### src/rtl/mastermind_round_ctrl.sv
// Round sequencer for the Mastermind board: turns load-button presses into code/guess
// load strobes, runs the clear + 4-step compare sweep, scores each guess, tracks win/loss.
`timescale 1ns/1ps
module mastermind_round_ctrl #(
  parameter int MAX_GUESSES = 8,
  parameter int CNT_W       = 4
) (
  input  logic             clk,
  input  logic             resetn,
  input  logic             load,
  input  logic [2:0]       red_in,
  output logic             load_code_en,
  output logic             load_guess_en,
  output logic [1:0]       pos_sel,
  output logic             cmp_clear,
  output logic             cmp_en,
  output logic [1:0]       cmp_idx,
  output logic             score_valid,
  output logic [CNT_W-1:0] guess_count,
  output logic             game_won,
  output logic             game_lost
);

  typedef enum logic [2:0] {
    S_CODE, S_GUESS, S_CLEAR, S_CMP, S_SCORE, S_WON, S_LOST
  } state_t;

  localparam logic [CNT_W-1:0] MAX_CNT = CNT_W'(MAX_GUESSES);

  state_t     state;
  logic [1:0] pos;
  logic       load_q;
  logic       press;

  assign press = load & ~load_q;

  // pos doubles as the entry position and as the compare index during the sweep.
  always_ff @(posedge clk or negedge resetn) begin
    if (!resetn) begin
      state       <= S_CODE;
      pos         <= '0;
      // NOTE: load_q resets high so a button held across reset release is not seen as a press.
      load_q      <= 1'b1;
      guess_count <= '0;
    end else begin
      // NOTE: every register here uses <= so all updates see the same pre-edge values.
      load_q <= load;
      case (state)
        S_CODE: begin
          if (press) begin
            pos <= pos + 2'd1;
            if (pos == 2'd3) state <= S_GUESS;
          end
        end
        S_GUESS: begin
          if (press) begin
            pos <= pos + 2'd1;
            if (pos == 2'd3) state <= S_CLEAR;
          end
        end
        S_CLEAR: state <= S_CMP;
        S_CMP: begin
          pos <= pos + 2'd1;
          if (pos == 2'd3) state <= S_SCORE;
        end
        S_SCORE: begin
          if (guess_count != MAX_CNT) guess_count <= guess_count + CNT_W'(1);
          pos <= '0;
          // Win beats loss when the final guess is correct.
          if (red_in == 3'd4)                           state <= S_WON;
          else if (guess_count + CNT_W'(1) == MAX_CNT)  state <= S_LOST;
          else                                          state <= S_GUESS;
        end
        S_WON, S_LOST: begin
          if (press) begin
            state       <= S_CODE;
            pos         <= '0;
            guess_count <= '0;
          end
        end
        default: state <= S_CODE;
      endcase
    end
  end

  // Strobes decode straight from state so an async reset clears them at once.
  always_comb begin
    // NOTE: defaults first so no path through this block leaves an output unassigned (no latches).
    load_code_en  = 1'b0;
    load_guess_en = 1'b0;
    cmp_clear     = 1'b0;
    cmp_en        = 1'b0;
    cmp_idx       = 2'd0;
    score_valid   = 1'b0;
    game_won      = 1'b0;
    game_lost     = 1'b0;
    pos_sel       = pos;
    case (state)
      S_CODE:  load_code_en  = press;
      S_GUESS: load_guess_en = press;
      S_CLEAR: cmp_clear     = 1'b1;
      S_CMP: begin
        cmp_en  = 1'b1;
        cmp_idx = pos;
      end
      S_SCORE: score_valid   = 1'b1;
      S_WON:   game_won      = 1'b1;
      S_LOST:  game_lost     = 1'b1;
      default: ;
    endcase
  end

endmodule

### config.mk
export PLATFORM = asap7
export DESIGN_NAME = mastermind_round_ctrl
export DESIGN_NICKNAME = d
export VERILOG_FILES = /design/src/rtl/mastermind_round_ctrl.sv
export SDC_FILE = /design/constraint.sdc
export NUM_CORES = 1
export LEC_CHECK = 0
export ABC_AREA = 1
export BUFFER_PORTS_ARGS = -buffer_cell BUFx2_ASAP7_75t_R
export CAP_MARGIN = 20
export CORE_AREA = 0.5 0.5 5 6.2
export CORNER = TC
export CTS_BUF_LIST = BUFx16f_ASAP7_75t_R
export DETAILED_ROUTE_END_ITERATION = 12
export DIE_AREA = 0 0 5.5 6.7
export PLACE_DENSITY = 0.78
export SYNTH_ARGS = -nofsm -noshare
export SYNTH_HDL_FRONTEND = slang
export SYNTH_SLANG_ARGS = --single-unit
### constraint.sdc
# times in ps, capacitances in fF
create_clock -name clk -period 240 [get_ports clk]
set_input_delay 12 -clock clk [delete_from_list [all_inputs] [get_ports clk]]
set_output_delay 12 -clock clk [all_outputs]
set_load 2 [all_outputs]
### asap7_excerpts/config.mk
# Excerpt of asap7/config.mk
# The design's config.mk overrides what is set with ?=.
export DONT_USE_CELLS          = *x1p*_ASAP7* *xp*_ASAP7*
export DONT_USE_CELLS          += SDF* ICG*
export IO_PLACER_H             ?= M4
export IO_PLACER_V             ?= M5
export PLACE_DENSITY ?= 0.60
export MIN_ROUTING_LAYER       ?= M2
export MIN_CLK_ROUTING_LAYER   ?= M4
export MAX_ROUTING_LAYER       ?= M7
### asap7_excerpts/tech.lef
# Excerpt of asap7/lef/asap7_tech_1x_201209.lef
LAYER M1
  TYPE ROUTING ;
  DIRECTION VERTICAL ;
  PITCH 0.036 ;
  WIDTH 0.018 ;
END M1
LAYER M2
  TYPE ROUTING ;
  DIRECTION HORIZONTAL ;
  WIDTH 0.018 ;
  PITCH 0.045 0.036 ;
END M2
LAYER M3
  TYPE ROUTING ;
  DIRECTION VERTICAL ;
  PITCH 0.036 ;
  WIDTH 0.018 ;
END M3
LAYER M4
  TYPE ROUTING ;
  DIRECTION HORIZONTAL ;
  PITCH 0.048 ;
  WIDTH 0.024 ;
END M4
LAYER M5
  TYPE ROUTING ;
  DIRECTION VERTICAL ;
  PITCH 0.048 ;
  WIDTH 0.024 ;
END M5
LAYER M6
  TYPE ROUTING ;
  DIRECTION HORIZONTAL ;
  PITCH 0.064 ;
  WIDTH 0.032 ;
END M6
LAYER M7
  TYPE ROUTING ;
  DIRECTION VERTICAL ;
  PITCH 0.064 ;
  WIDTH 0.032 ;
  TYPE ROUTING ;
  DIRECTION VERTICAL ;
END M7
# Excerpt of asap7/lef/asap7sc7p5t_28_R_1x_220121a.lef
SITE asap7sc7p5t
  CLASS CORE ;
  SIZE 0.054 BY 0.270 ;
END asap7sc7p5t
### asap7_excerpts/setRC.tcl
# Excerpt of asap7/setRC.tcl
# kohm/um and fF/um, for estimates until the routed wires are extracted.
set_layer_rc -layer M2 -resistance 4.62311E-02 -capacitance 1.84542E-01
set_layer_rc -layer M3 -resistance 3.63251E-02 -capacitance 1.53955E-01
set_layer_rc -layer M4 -resistance 2.03083E-02 -capacitance 1.89434E-01
set_layer_rc -layer M5 -resistance 1.93005E-02 -capacitance 1.71593E-01
set_layer_rc -layer M6 -resistance 1.18619E-02 -capacitance 1.76146E-01
set_layer_rc -layer M7 -resistance 1.25311E-02 -capacitance 1.47030E-01
set_wire_rc -signal -resistance 3.23151E-02 -capacitance 1.73323E-01
set_wire_rc -clock -resistance 5.13971E-02 -capacitance 1.44549E-01
### asap7_excerpts/cells.lib
/* An excerpt, not the whole library; the values are those that the flow read. Cells: for some kinds
   of gate, the type with the most instances after synthesis (run 1). Some cells of the worst setup
   path after layout (run 1) are included. Some of that path's arcs have their delay table, in full.
   Further tables are examples, with their first few index points only. All files have the units and
   conditions of the first. Everything else is left out. */
/* asap7/lib/NLDM/asap7sc7p5t_INVBUF_RVT_TT_nldm_220122.lib.gz */
library (asap7sc7p5t_INVBUF_RVT_TT_nldm_211120) {
  delay_model : table_lookup;
  capacitive_load_unit (1,ff);
  leakage_power_unit : "1pW";
  time_unit : "1ps";
  voltage_unit : "1V";
  nom_temperature : 25;
  nom_voltage : 0.7;
  operating_conditions (PVT_0P7V_25C) {
    process : 1;
    temperature : 25;
    voltage : 0.7;
  }
  lu_table_template (delay_template_7x7_x1) {
    variable_1 : input_net_transition;
    variable_2 : total_output_net_capacitance;
  }
  cell (BUFx6f_ASAP7_75t_R) {
    area : 0.1458;
    pin (Y) {
      direction : output;
      function : "A";
      timing () {
        related_pin : "A";
        timing_sense : positive_unate;
        timing_type : combinational;
        cell_fall (delay_template_7x7_x1) {
          index_1 ("5, 10, 20, 40, 80, 160, 320");
          index_2 ("2.88, 5.76, 11.52, 23.04, 46.08, 92.16, 184.32");
          values ( \
            "15.8558, 18.1043, 21.8641, 28.5753, 41.4033, 66.7055, 117.228", \
            "17.6858, 19.9362, 23.7036, 30.4251, 43.2495, 68.5685, 119.083", \
            "21.2604, 23.4789, 27.2467, 33.9522, 46.7578, 72.028, 122.543", \
            "27.2737, 29.6023, 33.501, 40.2615, 53.0502, 78.4474, 128.971", \
            "35.5785, 38.1133, 42.1747, 49.1103, 61.9839, 87.2891, 137.748", \
            "46.8189, 49.6562, 54.0969, 61.3466, 74.2953, 99.6163, 150.213", \
            "62.2754, 65.5446, 70.569, 78.3292, 91.6669, 116.761, 167" \
          );
        }
      }
    }
    pin (A) {
      direction : input;
      capacitance : 1.20287;
    }
  }
  cell (INVx1_ASAP7_75t_R) {
    area : 0.04374;
    leakage_power () {
      value : 51.1588;
    }
    pin (Y) {
      direction : output;
      function : "!A";
      timing () {
        related_pin : "A";
        timing_sense : negative_unate;
        timing_type : combinational;
        cell_fall (delay_template_7x7_x1) {
          index_1 ("5, 10, 20, 40, 80, 160, 320");
          index_2 ("0.72, 1.44, 2.88, 5.76, 11.52, 23.04, 46.08");
          values ( \
            "6.00518, 8.39622, 13.0781, 22.4237, 41.1426, 78.379, 153.031", \
            "7.71302, 10.1596, 14.8368, 24.1492, 42.761, 80.0613, 154.617", \
            "10.1061, 13.3743, 18.4017, 27.697, 46.399, 83.5346, 158.105", \
            "13.269, 17.8226, 24.5832, 35.049, 53.655, 90.7296, 165.181", \
            "17.3575, 23.7179, 33.1966, 47.1425, 68.0362, 105.158, 179.514", \
            "22.5185, 31.2389, 44.3655, 63.7283, 92.1292, 134.491, 208.906", \
            "28.6074, 40.4989, 58.5851, 85.3283, 124.678, 182.428, 267.697" \
          );
        }
      }
    }
    pin (A) {
      direction : input;
      capacitance : 0.619928;
    }
  }
}
/* asap7/lib/NLDM/asap7sc7p5t_OA_RVT_TT_nldm_211120.lib.gz */
library (asap7sc7p5t_OA_RVT_TT_nldm_211120) {
  power_lut_template (power_template_7x7_x1) {
    variable_1 : input_transition_time;
    variable_2 : total_output_net_capacitance;
  }
  cell (OAI21x1_ASAP7_75t_R) {
    area : 0.11664;
    leakage_power () {
      value : 140.085;
    }
    pin (Y) {
      direction : output;
      function : "(!A1 * !A2) + (!B)";
      internal_power () {
        related_pin : "B";
        when : "(!A1 * A2)";
        rise_power (power_template_7x7_x1) {
          index_1 ("5, 10, 20");
          index_2 ("0.72, 1.44, 2.88");
          values ( \
            "0.340016, 0.343668, 0.349536", \
            "0.330112, 0.336726, 0.33913", \
            "0.325808, 0.327741, 0.335366" \
          );
        }
      }
    }
    pin (A1) {
      direction : input;
      capacitance : 1.1124;
    }
    pin (A2) {
      direction : input;
      capacitance : 0.952497;
    }
    pin (B) {
      direction : input;
      capacitance : 1.25069;
    }
  }
}
/* asap7/lib/NLDM/asap7sc7p5t_SEQ_RVT_TT_nldm_220123.lib */
library (asap7sc7p5t_SEQ_RVT_TT_nldm_220123) {
  power_lut_template (passive_power_template_7x1) {
    variable_1 : input_transition_time;
  }
  cell (DFFASRHQNx1_ASAP7_75t_R) {
    area : 0.37908;
    leakage_power () {
      value : 288.555;
    }
    pin (QN) {
      direction : output;
      function : "IQN";
    }
    pin (CLK) {
      direction : input;
      capacitance : 0.462899;
      internal_power () {
        when : "(!D * !RESETN * !SETN * !QN)";
        rise_power (passive_power_template_7x1) {
          index_1 ("5, 10");
          values ( \
            "0.267014, 0.264108" \
          );
        }
      }
    }
    pin (D) {
      direction : input;
      capacitance : 0.561679;
    }
    pin (RESETN) {
      direction : input;
      capacitance : 0.73979;
    }
    pin (SETN) {
      direction : input;
      capacitance : 1.07945;
    }
    ff (IQN,IQNN) {
      clear : "!SETN";
      clocked_on : "CLK";
      next_state : "!D";
      preset : "!RESETN";
    }
  }
}
/* asap7/lib/NLDM/asap7sc7p5t_SIMPLE_RVT_TT_nldm_211120.lib.gz */
library (asap7sc7p5t_SIMPLE_RVT_TT_nldm_211120) {
  lu_table_template (delay_template_7x7_x1) {
    variable_1 : input_net_transition;
    variable_2 : total_output_net_capacitance;
  }
  cell (AND2x4_ASAP7_75t_R) {
    area : 0.1458;
    pin (Y) {
      direction : output;
      function : "(A * B)";
      timing () {
        related_pin : "B";
        timing_sense : positive_unate;
        timing_type : combinational;
        cell_fall (delay_template_7x7_x1) {
          index_1 ("5, 10, 20, 40, 80, 160, 320");
          index_2 ("2.88, 5.76, 11.52, 23.04, 46.08, 92.16, 184.32");
          values ( \
            "18.3162, 21.3482, 26.6195, 36.3017, 55.1706, 92.8013, 167.824", \
            "19.9531, 23.0185, 28.2811, 37.9827, 56.8738, 94.4759, 169.524", \
            "23.5853, 26.6441, 31.7598, 41.4438, 60.4536, 98.0235, 173.079", \
            "29.9107, 33.0329, 38.357, 48.0821, 66.9339, 104.49, 179.53", \
            "38.7101, 42.114, 47.6299, 57.5061, 76.3985, 113.999, 188.973", \
            "51.1006, 54.7865, 60.7765, 70.838, 89.8479, 127.557, 202.445", \
            "68.4431, 72.7594, 79.2852, 89.8106, 108.917, 146.392, 221.453" \
          );
        }
      }
    }
    pin (A) {
      direction : input;
      capacitance : 1.02282;
    }
    pin (B) {
      direction : input;
      capacitance : 0.986417;
    }
  }
  cell (NAND2x1_ASAP7_75t_R) {
    area : 0.08748;
    leakage_power () {
      value : 91.2355;
    }
    pin (Y) {
      direction : output;
      function : "(!A) + (!B)";
    }
    pin (A) {
      direction : input;
      capacitance : 0.990183;
    }
    pin (B) {
      direction : input;
      capacitance : 0.990331;
    }
  }
  cell (NOR2x1_ASAP7_75t_R) {
    area : 0.08748;
    leakage_power () {
      value : 82.0628;
    }
    pin (Y) {
      direction : output;
      function : "(!A * !B)";
    }
    pin (A) {
      direction : input;
      capacitance : 1.00136;
    }
    pin (B) {
      direction : input;
      capacitance : 1.01718;
    }
  }
}
Yosys cells after proc, flatten, opt, wreduce, memory -nomap -nowiden
Cells that the tools add are included.

Register bits: 10. Bits of input ports: 6. Output and inout port bits: 15. Word-level logic and storage cells: 57.

Add/subtract/negate cells: 2. Eq/ne operators: 18. Mux-type cells: 23. Bitwise operators: 2. Reduce and logical (&&, ||, !) cells: 8.

Operators with widths (count): $mux 3 (8); $pmux 3 s6 (1); $ne 2x2->1 const B (7); $eq 3x3->1 const B (4); $mux 4 (2); $pmux 2 s4 (1); $pmux 4 s2 (1); $mux 1 (7); $eq 3x2->1 const B (2); $mux 2 (3); $reduce_and 3->1 (2); $reduce_and 6->1 (1); $add 4x1->4 const B (1); $eq 4x4->1 const B (1); $ne 4x4->1 const B (1); $reduce_bool 4->1 (1); $reduce_or 2->1 (2); $eq 3x1->1 const B (1); $logic_not 3->1 (1); $add 2x1->2 const B (1); $eq 2x2->1 const B (1); $ne 2x1->1 const B (1); $reduce_bool 2->1 (1); $and 1x1->1 (1); $not 1->1 (1).

Logic depth before layout (Yosys ltp)
Gate-level depths: netlist (run 1).

Depth after elaboration: 5. Gate-level depth with buffers: 7. Mapped depth without buffers: 7.

Worst setup path before layout (run 1)
No wires, ideal clock.

Kind: register to register. Start point: register state[0]. End point: register state[0]. Library setup time: 22.5 ps. Data arrival time: 202.8 ps. Required time: 217.5 ps. Slack: 14.7 ps. Cell stages (with the launch flop): 8. Buffers on the path: 0. Period minus slack after synthesis: 225.3 ps. Cell sequence: DFFASRHQNx1 -> INVx2 -> OAI21x1 -> NOR2x1 -> INVx1 -> OAI21x1 -> NAND2x1 -> NAND2x1.

Word-level cells in the longest chain between the ends: 4. Elaborated cells between the ends (all ways): 16. Those cells by class: eq/ne (12); mux (1); reduce/logical (3).

RTL lines: start: declaration (line 30) `state_t state;`; start signal: assignment (line 40) `state <= S_CODE;`; start signal: assignment (line 52) `if (pos == 2'd3) state <= S_GUESS;`; start signal: assignment (line 58) `if (pos == 2'd3) state <= S_CLEAR;`; $eq 3x3->1 (line 48) `case (state)`; $reduce_or 2->1 (line 48); $ne 2x2->1 (no source line); $reduce_and 6->1 (no source line).

Parallel ways exist; a longest one is shown, timed or not. A chain may end at the register's enable or synchronous reset.

Worst setup path in the final report (run 1)
Start point: register state[1]. End point: output score_valid.

Word-level cells in the longest chain between the ends: 2.

RTL lines: $eq 3x3->1 (line 98) `case (state)`; $mux 1 (line 98); end: declaration (line 18) `output logic score_valid,`.

Every way passes these cells.

Cells and area after synthesis (run 1), for the excerpt's cell types
Cells by type: OAI21x1 (count 19, total area 2.216 sq um); NAND2x1 (count 15, total area 1.312 sq um); INVx1 (count 11, total area 0.481 sq um); DFFASRHQNx1 (count 10, total area 3.791 sq um); NOR2x1 (count 9, total area 0.787 sq um); BUFx6f (count 2, total area 0.292 sq um); AND2x4 (count 1, total area 0.146 sq um); types not in the excerpt (15) (count 35, total area 3.470 sq um); all cells (count 102, total area 12.495 sq um).

Worst setup path after layout (run 1), arc by arc
With extracted wires. A load is pins plus wire; the timer also models wire resistance, so a delay can differ from the table's value at that load.

Kind: register to output. Clock arrival at the launching flip-flop: 34.4 ps.

Arcs: DFFASRHQNx1 (pins CLK -> QN, edge in and out rise -> fall, wire delay to the input 0.0 ps, input transition 7.6 ps, fanout 3, output load 3.33 fF, arc delay 70.1 ps); BUFx6f (pins A -> Y, edge in and out fall -> fall, wire delay to the input 0.2 ps, input transition 41.8 ps, fanout 5, output load 5.16 fF, arc delay 29.2 ps); AND2x4 (pins B -> Y, edge in and out fall -> fall, wire delay to the input 0.7 ps, input transition 12.4 ps, fanout 5, output load 6.01 fF, arc delay 23.9 ps); NAND2x1 (pins B -> Y, edge in and out fall -> rise, wire delay to the input 0.2 ps, input transition 15.5 ps, fanout 2, output load 2.44 fF, arc delay 19.1 ps); INVx1 (pins A -> Y, edge in and out rise -> fall, wire delay to the input 0.2 ps, input transition 28.4 ps, fanout 2, output load 1.93 fF, arc delay 17.1 ps); BUFx2 (pins A -> Y, edge in and out fall -> fall, wire delay to the input 0.1 ps, input transition 20.0 ps, fanout 1, output load 2.12 fF, arc delay 25.2 ps).

Data arrival time: 220.4 ps. Required time: 228.0 ps. Slack: 7.6 ps.

==> impl_metrics.toml, run 1 <==
[synthesis]
yosys.area.top_type = "DFFASRHQNx1"
synth-async-reset-ratio_pct = 100
synth_area_leaders = "DFFASRHQNx1 (30%), OAI21x1 (18%), NAND2x1 (11%)"
syn_area_um2 = 12.5
synth.distinct_cells = 22
ys_top_cells_by_count = "OAI21x1 (19), NAND2x1 (15), INVx1 (11)"
synth_top_area_share_pct = 30.3
synth_compound_area_share_pct = 25.7
synthCells = 102
synth_comb_area_leader = "simple AND/OR/NAND/NOR gates"
synth.avg_cell_area_um2 = 0.123
ys_ff_latch = 10
seq_area_frac_synth_pct = 30.3
ys.flop_type = "DFFASRHQNx1"
synth_fa_ha_area_share_pct = 0
synthSimpleGateAreaFrac_pct = 33.0
synth.most_common_cell = "OAI21x1"
synth_warnings = 1
synth_xor_area_share_pct = 1.28

[clock_network]
cts_buffers = 3
clk_pin_slew_ps = 8
cts_root_buf = "BUFx16f"
insertion_delay_ps = 35
cts_tree = "done"
cts_max_path_buffers = 2
h-tree-depth = 1
cts.sinks = 10

[floorplan]
coreArea_um2 = 23.9
io_pins = 21
die_area_um2 = 36.9
num_rows = 20
start_util_pct = 52.3
die_w_um = 5.50
die_y_um = 6.70

[status]
status = "finished, final reports clean"

[worst_setup_path]
cp.arrival_ps = 220
worstReg2RegEnd = "state[1]"
regToRegSetupSlack_ps = 10
critPathMaxFanout = 5
cpMaxStageDelayCell = "DFFASRHQNx1"
critPathRequiredTime_ps = 228
cp-start-kind = "register"
r2r_start = "state[1]"
crit_end = "score_valid"
reg2reg_depth = 7
worstSetupEndpointType = "primary output"
slowest_delay_ps = 70
crit_chain = "BUFx6f -> AND2x4 -> NAND2x1 -> INVx1 -> BUFx2"
crit_type = "register to primary output"
cp-startpoint = "state[1]"

[final_layout]
drive_above_1_share_pct = 38.4
postLayoutCellArea_um2 = 17.4
synthToLayoutAreaGrowth_pct = 39.4
seq_area_um2 = 3.79
nFillCells = 141
n_antenna_cell = 0
multi_input_comb_area_um2 = 7.51
fin_util_pct = 72.9
nNetsFinal = 154

[timing]
timing.final.hold_violations = 0
setup_violations = 0
worst_pin_slew_ps = 60.9
period_needed_ps = 232
setup_tns_ps = 0
finalWorstSetupSlack_ps = 7.57
rsz0062_at_grt = "false"
finClkSkew_ps = 1.01
clock.fmax_mhz = 4300
holdWs_ps = 1.08
slew_headroom_pct = 81.0
period_share_pct = 96.8
slew_viol_final = 0

[placed_design]
pre_cts_ws_ps = 0.401
placed_area_um2 = 15.8
port_buffers = 20
dp.final_hpwl_um = 190
gp_congestion = 0.496

[detailed_routing]
wl_per_cell_um = 1.28
ant_nets = 0
wirelength_um = 239
drc = 0
drtPass1Iterations = 3
vias_per_cell = 5.12
drt-initial-drc-count = 13
vias = 953

[power_and_ir_drop]
switching_power_mw = 0.229
pwr-share-comb_pct = 59.9
clkPwrFrac_pct = 20.9
p_leak_nw = 14.0
p_seq_share_pct = 19.2
sw_frac_of_total_pct = 43.8
powerDensity_mw_per_mm2 = 30000
p_int_mw = 0.293
ir_worst_vdd_v = 0.0111

[global_route]
grt_first_pass_wirelength_um = 395
overflow = 0
first_global_vias = 966
grt_max_degree = 10
grt_use_total_pct = 9.27

[worst_hold_path]
hp-class = "input pin to register"

[flow_run]
drv_cap = 0
==> metrics by stage <==
stage,std cells,total power [mW]
floorplan,111,0.351
global placement,175,0.398
detailed placement,175,0.401
CTS,186,0.524
global route,186,0.542
finish,186,0.522
==> layer usage <==
layer / wire length, µm / global-route usage (%) / vias to the layer above
M3: 132 / 22.0 / 33
M1: - / - / 402
M4: 12 / 1.71 / 15
M5: 16 / 5.85 / 0
M7: 0 / 0 / -
M2: 78 / 15.3 / 503
M6: 0 / 0 / 0
==> area by class of cell <==
class                           instances  area share, %
Tap cell                               40           6.69
Multi-Input combinational cell         72           43.1
Clock buffer                            3           5.52
Timing Repair Buffer                   35           15.8
Sequential cell                        10           21.8
Tie cell                               10           2.51
Inverter                               16           4.60
==> sequential cells by signal, summed over array words and instances, names as in the netlist <==
| name | flops |
|---|---|
| state | 3 |
| guess_count | 4 |
| pos_sel | 2 |
| load_q | 1 |
==> critical path, delay by kind of cell (launching register included) <==
| family | cells | cell delay, ps |
|---|---|---|
| DFF | 1 | 70 |
| buffers and inverters | 3 | 71 |
| and+or+nand+nor | 2 | 43 |
==> what timing repair did <==
item / 4_1_cts / 5_1_grt
hold endpoints to repair: 11 / 0
gates resized for setup: 0 / 1
setup buffers: 3 / 0
setup endpoints to repair: 2 / 2
hold buffers: 5 / 0
==> kinds of logic after synthesis <==
kind of cell    count (synthesis)
simple gates                   43
flops                          10
compound gates                 28
buf+inv                        19
other cells                     1
xor+xnor                        1
==> placed cells by master, fill, tap and decap left out, drive strengths merged, types with 6 or more instances in the layout <==
cell,n
INV,16
TIEHI,10
AOI21,6
NOR2,9
NAND2,15
AND2,8
BUF,38
AND3,6
OAI21,19
DFFASRHQN,10
==> worst min-delay path by stage <==
stage                       from              to  slack [ps]  depth (start not counted)
after floorplan           resetn          load_q         -15                          0
after global placement    resetn  guess_count[0]          16                          1
after detailed placement  resetn      pos_sel[0]          16                          1
after CTS                   load          load_q         0.6                          2
after global routing        load          load_q           1                          2
final                       load          load_q           1                          2
==> power groups by stage <==
| stage | Sequential, mW | Clock (mW) | Combinational (mW) |
|---|---|---|---|
| floorplan | 0.0997 | 0 | 0.251 |
| global placement | 0.106 | 0 | 0.292 |
| detailed placement | 0.107 | 0 | 0.294 |
| CTS | 0.100 | 0.110 | 0.313 |
| global route | 0.102 | 0.112 | 0.328 |
| finish | 0.100 | 0.109 | 0.313 |
No activity file was read; power rests on OpenSTA's default activity.
==> run 2, diff against run 1 <==
Settings changed: CELL_PAD_IN_SITES_DETAIL_PLACEMENT set to 1, CELL_PAD_IN_SITES_GLOBAL_PLACEMENT set to 1, CORE_AREA 0.5 0.5 5 6.2 to 0.5 0.5 5.5 6.9, DIE_AREA 0 0 5.5 6.7 to 0 0 6 7.4, PLACE_DENSITY 0.78 to 0.8.
==> impl_metrics.toml, run 2 (synthesis gave the netlist of run 1 again) <==
[timing]
setup_violations = 0
slew_viol_final = 0
slew_headroom_pct = 81.7
holdWs_ps = 12.4
period_needed_ps = 234
timing.final.hold_violations = 0
finalWorstSetupSlack_ps = 6.13
clock.fmax_mhz = 4280
period_share_pct = 97.4
worst_pin_slew_ps = 58.6
finClkSkew_ps = 1.11
rsz0062_at_grt = "false"
setup_tns_ps = 0

[final_layout]
drive_above_1_share_pct = 39.6
fin_util_pct = 59.1
final_cells = 195
nFillCells = 244
seq_area_um2 = 3.79
postLayoutCellArea_um2 = 18.0
multi_input_comb_area_um2 = 7.61
mostFrequentLayoutCells = "BUFx2 (26), OAI21x1 (19), NAND2x1 (15), INVx1 (11)"
largest_reg_flops = 4
final_common_cell = "BUFx2"
synthToLayoutAreaGrowth_pct = 44.3
n_antenna_cell = 0
nNetsFinal = 156
largest_register = "guess_count"

[clock_network]
clk_pin_slew_ps = 8
cts_buffers = 3
cts_max_path_buffers = 2
insertion_delay_ps = 35
cts_root_buf = "BUFx16f"
cts_tree = "done"
cts.sinks = 10
h-tree-depth = 1

[worst_setup_path]
crit_chain = "BUFx6f -> BUFx6f -> AND2x4 -> AND3x1 -> OR2x6 -> OAI21x1"
cp-start-kind = "register"
critPathRequiredTime_ps = 254
cp.arrival_ps = 248
slowest_delay_ps = 57
cpMaxStageDelayCell = "DFFASRHQNx1"
cpMostUsedCell = "BUFx6f"
worstSetupEndpointType = "register"
crit_type = "register to register"
critPathMaxFanout = 5

[placed_design]
placed_area_um2 = 16.2
dp.final_hpwl_um = 214
port_buffers = 20
numPlacedInstances = 183
pre_cts_ws_ps = 6.53
gp_congestion = 0.488

[power_and_ir_drop]
finalPower_mw = 0.547
ir_worst_vdd_v = 0.0140
powerDensity_mw_per_mm2 = 30300
p_leak_nw = 14.4

[global_route]
grt_first_pass_wirelength_um = 436
first_global_vias = 1056
grt_max_degree = 10
grt_use_total_pct = 8.25
overflow = 0

[floorplan]
coreArea_um2 = 30.5
num_rows = 23
die_w_um = 6
io_pins = 21
die_y_um = 7.40
die_area_um2 = 44.4
start_util_pct = 40.9

[detailed_routing]
dr_wl_m4_um = 14
ant_nets = 0
vias = 973
drtPass1Iterations = 2
vias_per_cell = 4.99
top_layer_used = "M5"
m3_length_um = 152
drc = 0
drt-m2-wl_um = 84
wirelength_um = 261
wl_per_cell_um = 1.34
drt-initial-drc-count = 8

[status]
status = "finished, final reports clean"

[worst_hold_path]
hp-class = "input pin to asynchronous set/reset pin"

[flow_run]
drv_cap = 0
run 2: cell types whose count changed in the layout (fill, tap and decap cells not counted):
cell	change
AND3x2	-1
AND3x4	+1
BUFx2	+1
BUFx3	-1
BUFx6f	+2
INVx2	+1
run 2: worst max-delay path: cells and delay by family (launching register included):
family	cells	cell delay, ps
buffers and inverters	2	43
and+or+nand+nor	3	97
DFF	1	57
AOI/OAI and AO/OA	1	13
run 2: final cells by class:
class | instances | area share, %
tie | 10 | 2.43
sequential | 10 | 21.0
tap | 46 | 7.44
clock inverter | 1 | 0.323
multi-input combinational | 72 | 42.2
inverter | 16 | 4.45
timing repair buffer | 37 | 16.8
clock buffer | 3 | 5.34
run 2: report_power, final:
part / leakage, nW / internal (mW) / switching (mW) / total (mW)
Sequential: 1.77 / 0.0784 / 0.0179 / 0.0963
Combinational: 11.1 / 0.143 / 0.195 / 0.338
Clock: 1.59 / 0.0872 / 0.0257 / 0.113
run 2: final timing paths:
| path | startpoint | end | slack [ps] | cells past startpoint |
|---|---|---|---|---|
| min in group clk | load | load_q | 16 | 3 |
| worst min register to register | pos_sel[0] | pos_sel[0] | 62 | 1 |
| worst max register to register | state[1] | guess_count[1] | 6 | 6 |
| max in group asynchronous | resetn | state[2] | 181 | 5 |
| worst min-delay path | resetn | load_q | 12 | 4 |
| worst max-delay path | state[1] | guess_count[1] | 6 | 6 |
run 2: metal layers:
layer	vias up	track usage, %
M1	407	-
M2	516	13.6
M3	36	20.0
M4	14	2.15
M5	0	3.67
M6	0	0
M7	-	0
run 2: what timing repair did:
| item | 4_1_cts | 5_1_grt |
|---|---|---|
| gates resized for setup | 2 | 0 |
| hold buffers | 6 | 0 |
| endpoints found under the setup margin | 3 | 0 |
| endpoints found under the hold margin | 11 | 0 |
| setup buffers | 2 | 0 |
==> run 3, diff against run 2 <==
Settings changed: MAX_ROUTING_LAYER set to M5.
==> impl_metrics.toml, run 3 (synthesis gave the netlist of run 1 again) <==
[status]
status = "finished, final reports clean"

[final_layout]
drive_above_1_share_pct = 40.3
mostFrequentLayoutCells = "BUFx2 (26), OAI21x1 (19), NAND2x1 (15), INVx1 (11)"
final_common_cell = "BUFx2"
postLayoutCellArea_um2 = 18.1
largest_reg_flops = 4
nFillCells = 247
nNetsFinal = 156
largest_register = "guess_count"
n_antenna_cell = 0
synthToLayoutAreaGrowth_pct = 44.5

[timing]
slew_viol_final = 0
setup_tns_ps = 0
finClkSkew_ps = 1.38
timing.final.hold_violations = 0
period_share_pct = 97.2
period_needed_ps = 233
setup_violations = 0
holdWs_ps = 13.2
clock.fmax_mhz = 4290
slew_headroom_pct = 82.3
rsz0062_at_grt = "false"
worst_pin_slew_ps = 56.7

[worst_setup_path]
reg2reg_depth = 8
critPathRequiredTime_ps = 228
cp.arrival_ps = 221
crit_type = "register to primary output"
cp.depth = 6
cpMaxStageDelayCell = "DFFASRHQNx1"
critPathMaxFanout = 5
cp_top_family = "buffers and inverters"
slowest_delay_ps = 58
worstSetupEndpointType = "primary output"
path_buf_inv = 4
cp-start-kind = "register"
crit_chain = "BUFx6f -> INVx2 -> BUFx3 -> AND3x4 -> AND2x2 -> BUFx2"

[global_route]
first_global_vias = 1035
grt_max_degree = 10
overflow = 0
grt_use_total_pct = 10.7
grt_first_pass_wirelength_um = 439

[detailed_routing]
drt-m2-wl_um = 89
wl_per_cell_um = 1.30
ant_nets = 0
wirelength_um = 254
vias_per_cell = 4.98
drc = 0
drtPass1Iterations = 2
vias = 971
drt-initial-drc-count = 18
dr_wl_m4_um = 11
m3_length_um = 143

[placed_design]
dp.final_hpwl_um = 212
gp_congestion = 0.530
placed_area_um2 = 16.2
port_buffers = 20

[clock_network]
cts.sinks = 10
insertion_delay_ps = 35
h-tree-depth = 1
cts_root_buf = "BUFx16f"
clk_pin_slew_ps = 8
cts_tree = "done"
cts_max_path_buffers = 2
cts_buffers = 3

[worst_hold_path]
hp-class = "input pin to asynchronous set/reset pin"

[floorplan]
num_rows = 23
start_util_pct = 40.9
die_y_um = 7.40
die_w_um = 6
coreArea_um2 = 30.5
io_pins = 21
die_area_um2 = 44.4

[power_and_ir_drop]
powerDensity_mw_per_mm2 = 30300
ir_worst_vdd_v = 0.0136
p_leak_nw = 14.5

[flow_run]
drv_cap = 0
## run 3: changes by cell type in the layout (fill, tap and decap cells not counted)
| cell | delta |
|---|---|
| AND3x1 | -1 |
| AND3x2 | +1 |
## run 3: per-layer routing
metal  share of wire, %  up-vias  GRT usage (%)
M6                    0        0              -
M3                   56       34           19.3
M1                    -      407              -
M2                   35      516           15.0
M7                    0        -              -
M5                  3.9        0           3.57
M4                  4.3       14           1.86
## run 3: power by group
part           switching [mW]  internal (mW)
sequential             0.0181         0.0784
combinational           0.194          0.143
clock                  0.0260         0.0872
total                   0.238          0.309
## run 3: cell type report
cell class	instances	area (µm²)	area share (%)
Sequential cell	10	3.79	21.0
Multi-Input combinational cell	72	7.63	42.2
Inverter	16	0.802	4.44
Tap cell	46	1.34	7.43
Clock buffer	3	0.962	5.33
Tie cell	10	0.437	2.42
Timing Repair Buffer	37	3.03	16.8
Clock inverter	1	0.0583	0.323
## run 3: final timing paths
kind                               to  startpoint  slack [ps]
hold / removal                 load_q      resetn          13
max in group asynchronous    state[1]      resetn         181
hold reg to reg            pos_sel[0]  pos_sel[0]          62
min in group clk               load_q        load          16
setup reg to reg             state[1]    state[1]          11
setup / recovery           cmp_idx[1]    state[1]           7
## run 3: repair_timing
item / CTS / global route
gates resized for setup: 2 / 1
setup buffers: 2 / 0
hold buffers: 6 / 0
pin swaps: 0 / 0
hold endpoints to repair: 11 / 0
endpoints found under the setup margin: 3 / 1
## run 3: worst register-to-register path: cells and delay by family (launching register included)
family,cells,stage delay (ps)
buf+inv,3,55
flops,1,58
simple gates,3,53
compound gates,2,45
## run 3: stage by stage
step	util, %	setup WS, ps	std cells	total power, mW
global route	59.1	1.10	195	0.569
global placement	53.2	11.7	183	0.418
finish	59.1	6.71	195	0.547
CTS	59.1	5.13	195	0.551
floorplan	-	14.7	111	0.351
detailed placement	53.2	5.16	183	0.422
